File: src/rtl/mux_stream_rr.sv
// N-channel registered stream multiplexer: manual select or fair round-robin
// arbitration, feeding one output register with full-throughput backpressure.
module mux_stream_rr #(
  parameter int WIDTH = 8,
  parameter int N     = 4,
  parameter int MODE  = 1,
  localparam int SELW = $clog2(N)
) (
  input  logic               clk,
  input  logic               rst,
  input  logic [N*WIDTH-1:0] in_data,
  input  logic [N-1:0]       in_valid,
  output logic [N-1:0]       in_ready,
  input  logic [SELW-1:0]    sel,
  output logic [WIDTH-1:0]   out_data,
  output logic               out_valid,
  output logic [SELW-1:0]    out_ch,
  input  logic               out_ready
);

  logic [WIDTH-1:0] data_p0;
  logic             vld_p0;
  logic [SELW-1:0]  ch_p0;
  logic [SELW-1:0]  last_ch;
  logic             load_en;
  logic             grant_valid;
  logic             in_xfer;
  logic [SELW-1:0]  grant;
  logic [WIDTH-1:0] grant_data;
  logic             sel_unused;

  // Index `step` positions after `base`, modulo N, so non-power-of-two N never
  // produces an out-of-range channel.
  function automatic logic [SELW-1:0] wrap_idx(input logic [SELW-1:0] base,
                                               input int step);
    int sum;
    sum = (int'(base) + step) % N;
    return SELW'(sum);
  endfunction

  // sel only matters in manual mode; folding it here keeps it referenced.
  assign sel_unused = ^sel;

  always_comb begin
    grant_valid = 1'b0;
    grant       = '0;
    if (MODE == 0) begin
      if (int'(sel) < N) begin
        grant_valid = in_valid[sel];
        grant       = sel;
      end
    end else begin
      // Search last+1 .. last+N; the final candidate is `last` itself.
      for (int i = 1; i <= N; i++) begin
        if (!grant_valid && in_valid[wrap_idx(last_ch, i)]) begin
          grant_valid = 1'b1;
          grant       = wrap_idx(last_ch, i);
        end
      end
    end
  end

  always_comb begin
    grant_data = '0;
    for (int k = 0; k < N; k++) begin
      if (grant == SELW'(k)) grant_data = in_data[k*WIDTH +: WIDTH];
    end
  end

  assign load_en = !vld_p0 || out_ready;
  assign in_xfer = load_en && grant_valid && !rst;

  always_comb begin
    in_ready = '0;
    if (in_xfer) in_ready[grant] = 1'b1;
  end

  // Stage p0: output register; a new beat may replace one leaving this cycle.
  always_ff @(posedge clk) begin
    if (rst) begin
      vld_p0  <= 1'b0;
      data_p0 <= '0;
      ch_p0   <= '0;
      last_ch <= SELW'(N - 1);
    end else if (in_xfer) begin
      vld_p0  <= 1'b1;
      data_p0 <= grant_data;
      ch_p0   <= grant;
      last_ch <= grant;
    end else if (vld_p0 && out_ready) begin
      vld_p0  <= 1'b0;
    end
  end

  assign out_data  = data_p0;
  assign out_valid = vld_p0;
  assign out_ch    = ch_p0;

endmodule
File: config.mk
export PLATFORM = asap7
export DESIGN_NAME = mux_stream_rr
export DESIGN_NICKNAME = d
export VERILOG_FILES = /design/src/rtl/mux_stream_rr.sv
export SDC_FILE = /design/constraint.sdc
export NUM_CORES = 1
export LEC_CHECK = 0
export BUFFER_PORTS_ARGS = -buffer_cell BUFx4_ASAP7_75t_R
export CAP_MARGIN = 20
export CORE_MARGIN = 1
export CORE_UTILIZATION = 30
export CORNER = TC
export CTS_BUF_LIST = BUFx4_ASAP7_75t_R BUFx8_ASAP7_75t_R BUFx16f_ASAP7_75t_R
export CTS_CLUSTER_DIAMETER = 40
export CTS_CLUSTER_SIZE = 10
export DETAILED_ROUTE_END_ITERATION = 12
export GPL_ROUTABILITY_DRIVEN = 0
export MAX_ROUTING_LAYER = M5
export PLACE_DENSITY_LB_ADDON = 0.05
export SYNTH_ARGS = -nofsm -noshare
export SYNTH_HDL_FRONTEND = slang
export SYNTH_SLANG_ARGS = --single-unit
File: constraint.sdc
# times in ps, capacitances in fF
create_clock -name clk -period 320 [get_ports clk]
set_input_delay 48 -clock clk [delete_from_list [all_inputs] [get_ports clk]]
set_output_delay 48 -clock clk [all_outputs]
set_load 5 [all_outputs]
==> results.tsv, run 1 <==
metric	value	unit
viasPerCell	5.90	
dpl.hpwl	342	µm
path_cells	BUFx6f, INVx2, OA211x2, OR2x2, AND3x1, BUFx4	
setup-tns-final	0	ps
critical_path_arrival	266	ps
synth_cell_type_count	26	
hp-class	in2reg	
m2Wirelength	194	µm
rsz0062_at_grt	no	
num_io_pins	56	
crit_slowest_cell	DFFHQNx2	
crit_required	272	ps
area_growth	44.4	%
synth_fp_nets	179	
die_area	89.7	µm²
grt_first_pass_wirelength	673	µm
rrSetupSlack	51	ps
finalSetupViolCount	0	
diodes	0	
status	finished clean	
p_leak	20.8	nW
ctsHtreeMaxLevel	1	
clk_pin_slew	18	ps
hold_viol_final	0	
grt_max_degree	19	
routed-wl-m3	172	µm
drive_gt1_share	55.3	%
r2r_cells	7	
synth-simple-area-share	26.6	%
grtUsageTotal	7.64	%
grt_pass1_vias	1518	
synth-main-ff-cell	DFFHQNx1	
slew_viol_final	0	
crit_path_end_kind	primary output	
p_per_area	9370	mW/mm²
min_period	314	ps
cp-start-kind	flop	
syn_inst	138	
hold_depth	3	
drtIter0Drc	28	
regToRegStartpoint	last_ch[1]	
synth_xor_area_share	0	%
overflow	0	
power	226	µW
layout.nets	239	
cp_max_fo	7	
syn-mean-instance-area	0.121	µm²
fmax	3.19	GHz
crit_type	reg2out	
yosysSeqAreaShare	22.6	%
port_buffers	53	
hold_end	out_valid	
die_w	9.47	µm
drv_cap	0	
synth_comb_area_leader	compound AO/OA/AOI/OAI gates	
cts_tree	done	
start_util	31.0	%
numCtsBuffers	3	
r2r-end	out_data[1]	
worst_pin_slew	55.6	ps
cts-root-buf	BUFx4	
fp-row-count	27	
holdCritStartpoint	out_ready	
die_h	9.47	µm
ir_drop	1750	µV
via_count	1481	
drtAntennaViolNets	0	
crit_family	flip-flops	
dr.pass1.iters	4	
ys_warn_count	1	
drc	0	
slew_headroom	82.6	%
synth_compound_area_share	36.3	%
clock_latency	49	ps
wire_per_inst	1.67	µm
postRouteWirelength	420	µm
ys_async_sr_fraction	0	%
synth_fa_ha_area_share	0	%
syn_area	16.7	µm²
ys_seq_elements	13	
cts.sinks	13	
clock_path_buffers	2	
wl_m4	28	µm
final.period_utilization	98.1	%
max_stage_delay	64	ps
fin_worst_skew	1.96	ps
crit_buf_inv	3	
core	53.9	µm²
[how the worst max path moves through the flow]
stage                           start     endpoint  depth (start not counted)
after floorplan            last_ch[0]  in_ready[2]                          6
after global placement    in_valid[3]  out_data[7]                          7
after detailed placement  in_valid[3]  out_data[6]                          7
after CTS                  last_ch[0]  in_ready[1]                          6
after global routing       last_ch[1]  in_ready[0]                          6
final                      last_ch[1]  in_ready[0]                          6
[cells in the mapped netlist (3+ instances only)]
| cell | count | share of area, % |
|---|---|---|
| INVx1 | 24 | 6.3 |
| OA21x2 | 19 | 12 |
| DFFHQNx1 | 13 | 23 |
| AO221x1 | 9 | 7.8 |
| OR3x1 | 9 | 4.7 |
| OR4x1 | 9 | 5.5 |
| AND4x1 | 8 | 4.9 |
| AO31x2 | 8 | 11 |
| AND3x1 | 6 | 3.1 |
| BUFx2 | 4 | 1.7 |
| BUFx6f | 4 | 3.5 |
| NOR2x1 | 4 | 2.1 |
| NAND2x1 | 3 | 1.6 |
[timing repair]
item,CTS,global route
setup buffers,4,2
resized for setup,2,2
hold buffers,0,0
setup endpoints to repair,4,4
pin swaps,2,4
[power breakdown]
group | internal [mW] | leakage [nW] | switching, mW
registers | 0.0606 | 3.01 | 0.00449
logic | 0.0642 | 17.3 | 0.0590
clock network | 0.0224 | 0.477 | 0.0158
total | 0.147 | 20.8 | 0.0793
[cell usage in the layout (no fill, tap or decap)]
cell type	netlist	routed
NOR2x1	4	4
DFFHQNx1	13	12
NAND3x2	1	1
BUFx3	2	11
INVx1	24	24
OA211x2	2	2
AO21x1	1	1
BUFx4	0	56
AND3x1	6	6
BUFx4f	0	1
NAND2x2	1	2
INVx2	1	1
AOI21x1	1	1
AO22x2	0	1
OR2x2	2	2
AO31x2	8	8
OA21x2	19	19
OR3x1	9	9
DFFHQNx2	0	1
OAI21x1	1	1
AO22x1	2	1
AND4x1	8	8
AND2x2	2	2
AOI22x1	1	1
NAND2x1	3	2
AO221x1	9	9
BUFx6f	4	2
OR4x1	9	9
[layer usage]
layer,vias up,track usage [%],share of wire [%]
M1,619,-,-
M2,758,14.2,46
M3,81,10.4,41
M4,23,1.30,6.7
M5,0,2.71,5.7
M6,0,-,0
M7,-,-,0
[state kept, by name, indices dropped and copies added (netlist names)]
register	count
last_ch	2
out_ch	2
out_data	8
out_valid	1
[worst register-to-register path, stage delays in order, from the launching register on]
cell	delay (ps)
DFFHQNx2	61
BUFx6f	22
INVx2	7
OA211x2	45
BUFx3	35
OA21x2	30
OR4x1	43
AO31x2	24
[area by class of cell]
class / count / area (µm²)
inverter: 25 / 1.11
timing repair buffer: 66 / 6.68
fill: 323 / 29.8
sequential: 13 / 3.81
tap: 54 / 1.57
clock buffer: 4 / 0.408
multi-input combinational: 89 / 10.6
[stage by stage]
step	utilization (%)	cells	worst slack (ps)	instance area (µm²)	hold slack (ps)
after floorplan	-	138	42.3	16.7	64.4
after global placement	42.8	241	26.3	23.1	64.3
after detailed placement	42.8	241	25.7	23.1	64.1
after CTS	44.4	249	0.501	23.9	34.8
after global routing	44.8	251	0.216	24.2	34.2
final	44.8	251	6.10	24.2	35.7
[cells by family (layout without fill, tap and decap cells)]
family	Yosys count	in the layout
simple gates	45	45
flops	13	13
buf+inv	36	95
compound gates	44	44
Power figures use the tool's default switching activity.
==> inputs of run 2 (changes only) <==
Settings changed: HOLD_SLACK_MARGIN set to 6.0, RECOVER_POWER set to 50, REMOVE_ABC_BUFFERS set to 1.
==> results.tsv, run 2 (same netlist as run 1, synthesis figures left out) <==
metric	value	unit	change
hp-class	in2reg		
drtAntennaViolNets	0		unchanged
crit_required	272	ps	about the same
dpl.hpwl	345	µm	+0.94%
clock_latency	49	ps	about the same
area_growth	42.7	%	
die_area	89.7	µm²	unchanged
viasPerCell	5.92		+0.32%
start_util	31.0	%	unchanged
hold_viol_final	0		unchanged
grt_max_degree	19		unchanged
drc	0		unchanged
clock_path_buffers	2		unchanged
routed-wl-m3	169	µm	-1.7%
rsz0062_at_grt	no		
ir_drop	1700	µV	-3.2%
status	finished clean		
diodes	0		unchanged
drv_cap	0		unchanged
p_leak	20.5	nW	-1.6%
wl_m4	31	µm	+11%
overflow	0		unchanged
via_count	1468		-0.88%
clk_pin_slew	18	ps	about the same
top_layer_used	M5		
grtUsageTotal	7.71	%	+0.067 points
cts.sinks	13		unchanged
grt_pass1_vias	1465		-3.5%
cts-root-buf	BUFx4		
p_per_area	9370	mW/mm²	about the same
crit_type	reg2out		
numCtsBuffers	3		unchanged
dr.pass1.iters	2		-2
final_common_cell	BUFx4		
finalSetupViolCount	0		unchanged
cp-start-kind	flop		
num_io_pins	56		unchanged
core	53.9	µm²	unchanged
fill_cells	296		-8.4%
cts_tree	done		
ctsHtreeMaxLevel	1		unchanged
largest_reg_flops	8		unchanged
drtIter0Drc	16		-43%
fmax	3.23	GHz	+1.2%
fp-row-count	27		unchanged
layout.nets	236		-1.3%
cp_max_fo	4		-3
die_h	9.47	µm	unchanged
fin_worst_skew	2.07	ps	+0.108 ps
layout.cells.most_common_list	57 x BUFx4, 24 x INVx1, 19 x OA21x2, 13 x DFFHQNx1		
setup-tns-final	0	ps	unchanged
drive_gt1_share	54.1	%	-1.2 points
final.period_utilization	96.9	%	-1.2 points
port_buffers	53		unchanged
wire_per_inst	1.67	µm	-0.48%
slew_headroom	83.2	%	+0.52 points
ctsHoldBuffers	0		unchanged
postRouteWirelength	413	µm	-1.7%
critical_path_arrival	262	ps	-4 ps
crit_path_end_kind	primary output		
worst_pin_slew	53.9	ps	-1.66 ps
grt_first_pass_wirelength	671	µm	-0.30%
die_w	9.47	µm	unchanged
slew_viol_final	0		unchanged
m2Wirelength	181	µm	-6.7%
utilization	44.3	%	-0.54 points
min_period	310	ps	-3.82 ps
==> run 2: what timing repair did <==
action,CTS,global route
endpoints found under the setup margin,3,3
resized for setup,1,2
pin swaps,0,5
gates cloned,0,0
endpoints found under the hold margin,0,0
setup buffers,1,2
==> run 2: worst paths after layout <==
path | start | slack (ps) | depth (start not counted) | endpoint
hold reg to reg | out_ch[1] | 65 | 2 | out_ch[1]
setup / recovery | last_ch[0] | 10 | 6 | in_ready[2]
hold / removal | out_ready | 34 | 3 | out_valid
setup reg to reg | last_ch[1] | 58 | 7 | out_data[5]
==> run 2: area by class of cell <==
cell class | count | area (µm²) | share of cell area, %
multi-input combinational | 89 | 10.6 | 44.4
clock buffer | 4 | 0.408 | 1.71
tap | 54 | 1.57 | 6.59
timing repair buffer | 63 | 6.40 | 26.8
inverter | 25 | 1.11 | 4.64
sequential | 13 | 3.79 | 15.9
==> run 2: per-layer routing <==
metal  GRT usage, %  up-vias
M3             9.99       79
M6                -        0
M4             1.94       30
M7                -        -
M2             13.6      746
M1                -      613
M5             3.67        0
==> run 2: critical path, cell delays in order (launching register included) <==
cell and delay [ps]:
DFFHQNx1 56, BUFx3 29, AO22x2 32, NAND2x2 16, AND2x2 25, AND3x1 24, BUFx4 29
==> run 2: where the power goes <==
group	leakage (nW)	total [mW]	switching (mW)	internal (mW)
registers	2.96	0.0648	0.00443	0.0604
logic	17.0	0.120	0.0578	0.0620
clock network	0.477	0.0391	0.0167	0.0224
total	20.5	0.224	0.0789	0.145
==> run 2: through the flow <==
step           power (mW)  instance area (µm²)  std cells  setup WS [ps]  hold slack, ps
5_1_grt             0.231                 23.9        248           1.03            33.5
3_3_place_gp        0.183                 23.1        241           24.9            65.2
3_5_place_dp        0.184                 23.1        241           25.0            65.4
2_1_floorplan       0.143                 15.4        127           25.6            59.0
6_report            0.224                 23.9        248           9.93            34.3
4_1_cts             0.223                 23.6        246          0.843            33.9
==> inputs of run 3 (changes only) <==
Settings changed: CORE_UTILIZATION 30 to 49.
==> results.tsv, run 3 (same netlist as run 1, synthesis figures left out) <==
metric	value	unit	change
status	finished clean		
layout.cells.most_common_list	55 x BUFx4, 24 x INVx1, 19 x OA21x2, 11 x DFFHQNx1		
layout.nets	236		unchanged
rrSetupSlack	53	ps	-5 ps
crit_required	272	ps	about the same
crit_path_end_kind	primary output		
slew_viol_final	0		unchanged
grt_max_degree	20		+1
overflow	0		unchanged
startpoint	last_ch[0]		
start_util	51.1	%	+20 points
ctsHoldBuffers	0		unchanged
cts_tree	done		
p_seq_share	29.1	%	about the same
drtAntennaViolNets	0		unchanged
core	32.8	µm²	-39%
cts.sinks	13		unchanged
rsz0062_at_grt	yes		
r2r-end	out_data[6]		
final.period_utilization	98.8	%	+1.9 points
fin_worst_skew	2.62	ps	+0.545 ps
hold_viol_final	0		unchanged
worst_pin_slew	75.4	ps	+21.5 ps
dr.pass1.iters	4		+2
internal_power	145	µW	+0.45%
drc	0		unchanged
ir_drop	6770	µV	+300%
area_growth	41.2	%	
power	224	µW	+0.23%
dpl.hpwl	315	µm	-8.6%
drv_cap	0		unchanged
postRouteWirelength	385	µm	-6.8%
grt_first_pass_wirelength	628	µm	-6.4%
clkPwrFrac	17.2	%	-0.3 points
holdCritStartpoint	out_ready		
clock_path_buffers	2		unchanged
placed_area	22.5	µm²	-2.5%
clock_latency	49	ps	about the same
diodes	0		unchanged
combPwrFrac	53.7	%	about the same
hold_ws	34.3	ps	+0.0824 ps
min_period	316	ps	+6.07 ps
cp-start-kind	flop		
p_sw_share	35.1	%	-0.14 points
p_switching	78.8	µW	-0.18%
cp_max_fo	6		+2
hp-class	in2reg		
clk_pin_slew	19	ps	about the same
finalSetupViolCount	0		unchanged
ctsHtreeMaxLevel	1		unchanged
hold_end	out_valid		
grt_pass1_vias	1479		+0.96%
drive_gt1_share	54.6	%	+0.52 points
critical_path_arrival	268	ps	+6 ps
fin_area	23.6	µm²	-1.0%
die_w	7.84	µm	-17%
wire_per_inst	1.63	µm	-2.0%
regToRegStartpoint	last_ch[1]		
port_buffers	53		unchanged
setup-tns-final	0	ps	unchanged
via_count	1490		+1.5%
die_h	7.84	µm	-17%
p_per_area	9490	mW/mm²	+1.3%
p_leak	20.7	nW	+1.2%
cts-root-buf	BUFx4		
fill_cells	205		-31%
viasPerCell	6.31		+6.7%
slew_headroom	76.4	%	-6.7 points
num_io_pins	56		unchanged
numCtsBuffers	3		unchanged
fmax	3.16	GHz	-1.9%
final_common_cell	BUFx4		
fp-row-count	21		-22%
drtIter0Drc	33		+17
crit_type	reg2out		
grtUsageTotal	10.5	%	+2.8 points
hold_depth	3		unchanged
r2r_cells	7		unchanged
die_area	61.5	µm²	-31%
largest_reg_flops	8		unchanged
==> run 3: metal layers <==
metal / up-vias / track usage (%) / wire length [µm]
M6: 0 / - / 0
M5: 0 / 4.25 / 27
M4: 29 / 1.94 / 36
M3: 93 / 15.5 / 178
M7: - / - / 0
M2: 755 / 17.9 / 143
M1: 613 / - / -
==> run 3: layout make-up <==
type / instances / area, µm² / share of cell area, %
Timing Repair Buffer: 63 / 6.43 / 27.2
Multi-Input combinational cell: 89 / 10.6 / 45.0
Tap cell: 42 / 1.22 / 5.18
Inverter: 25 / 1.11 / 4.69
Clock buffer: 4 / 0.408 / 1.73
Sequential cell: 13 / 3.82 / 16.2
==> run 3: repair_timing <==
action,in CTS,in global routing
resized for setup,3,5
pin swaps,2,1
hold endpoints to repair,0,0
setup buffers,5,0
setup endpoints to repair,4,3
==> run 3: worst max-delay path, cell delays in order (launching register included) <==
cell and delay (ps):
DFFHQNx2 69, BUFx3 29, NAND3x2 21, NAND2x2 16, OR2x2 31, AND3x1 19
BUFx4 31
==> run 3: power groups by stage <==
stage | clock network (mW) | registers, mW | logic, mW
after floorplan | 0 | 0.0681 | 0.0752
after global placement | 0 | 0.0688 | 0.111
after detailed placement | 0 | 0.0691 | 0.112
after CTS | 0.0385 | 0.0652 | 0.119
after global routing | 0.0411 | 0.0655 | 0.125
final | 0.0387 | 0.0652 | 0.120
==> run 3: how the worst max path moves through the flow <==
stage | to | slack [ps]
2_1_floorplan | in_ready[2] | 26
3_3_place_gp | in_ready[1] | 28
3_5_place_dp | in_ready[0] | 25
4_1_cts | in_ready[2] | 0.4
5_1_grt | in_ready[0] | -3
6_report | in_ready[1] | 4
==> run 3: metrics by stage <==
stage	setup WS, ps	utilization (%)	std cells
finish	3.86	72.1	236
global route	-3.00	72.1	236
CTS	0.371	71.7	236
detailed placement	24.7	68.7	227
global placement	28.1	68.7	227
floorplan	25.6	-	127
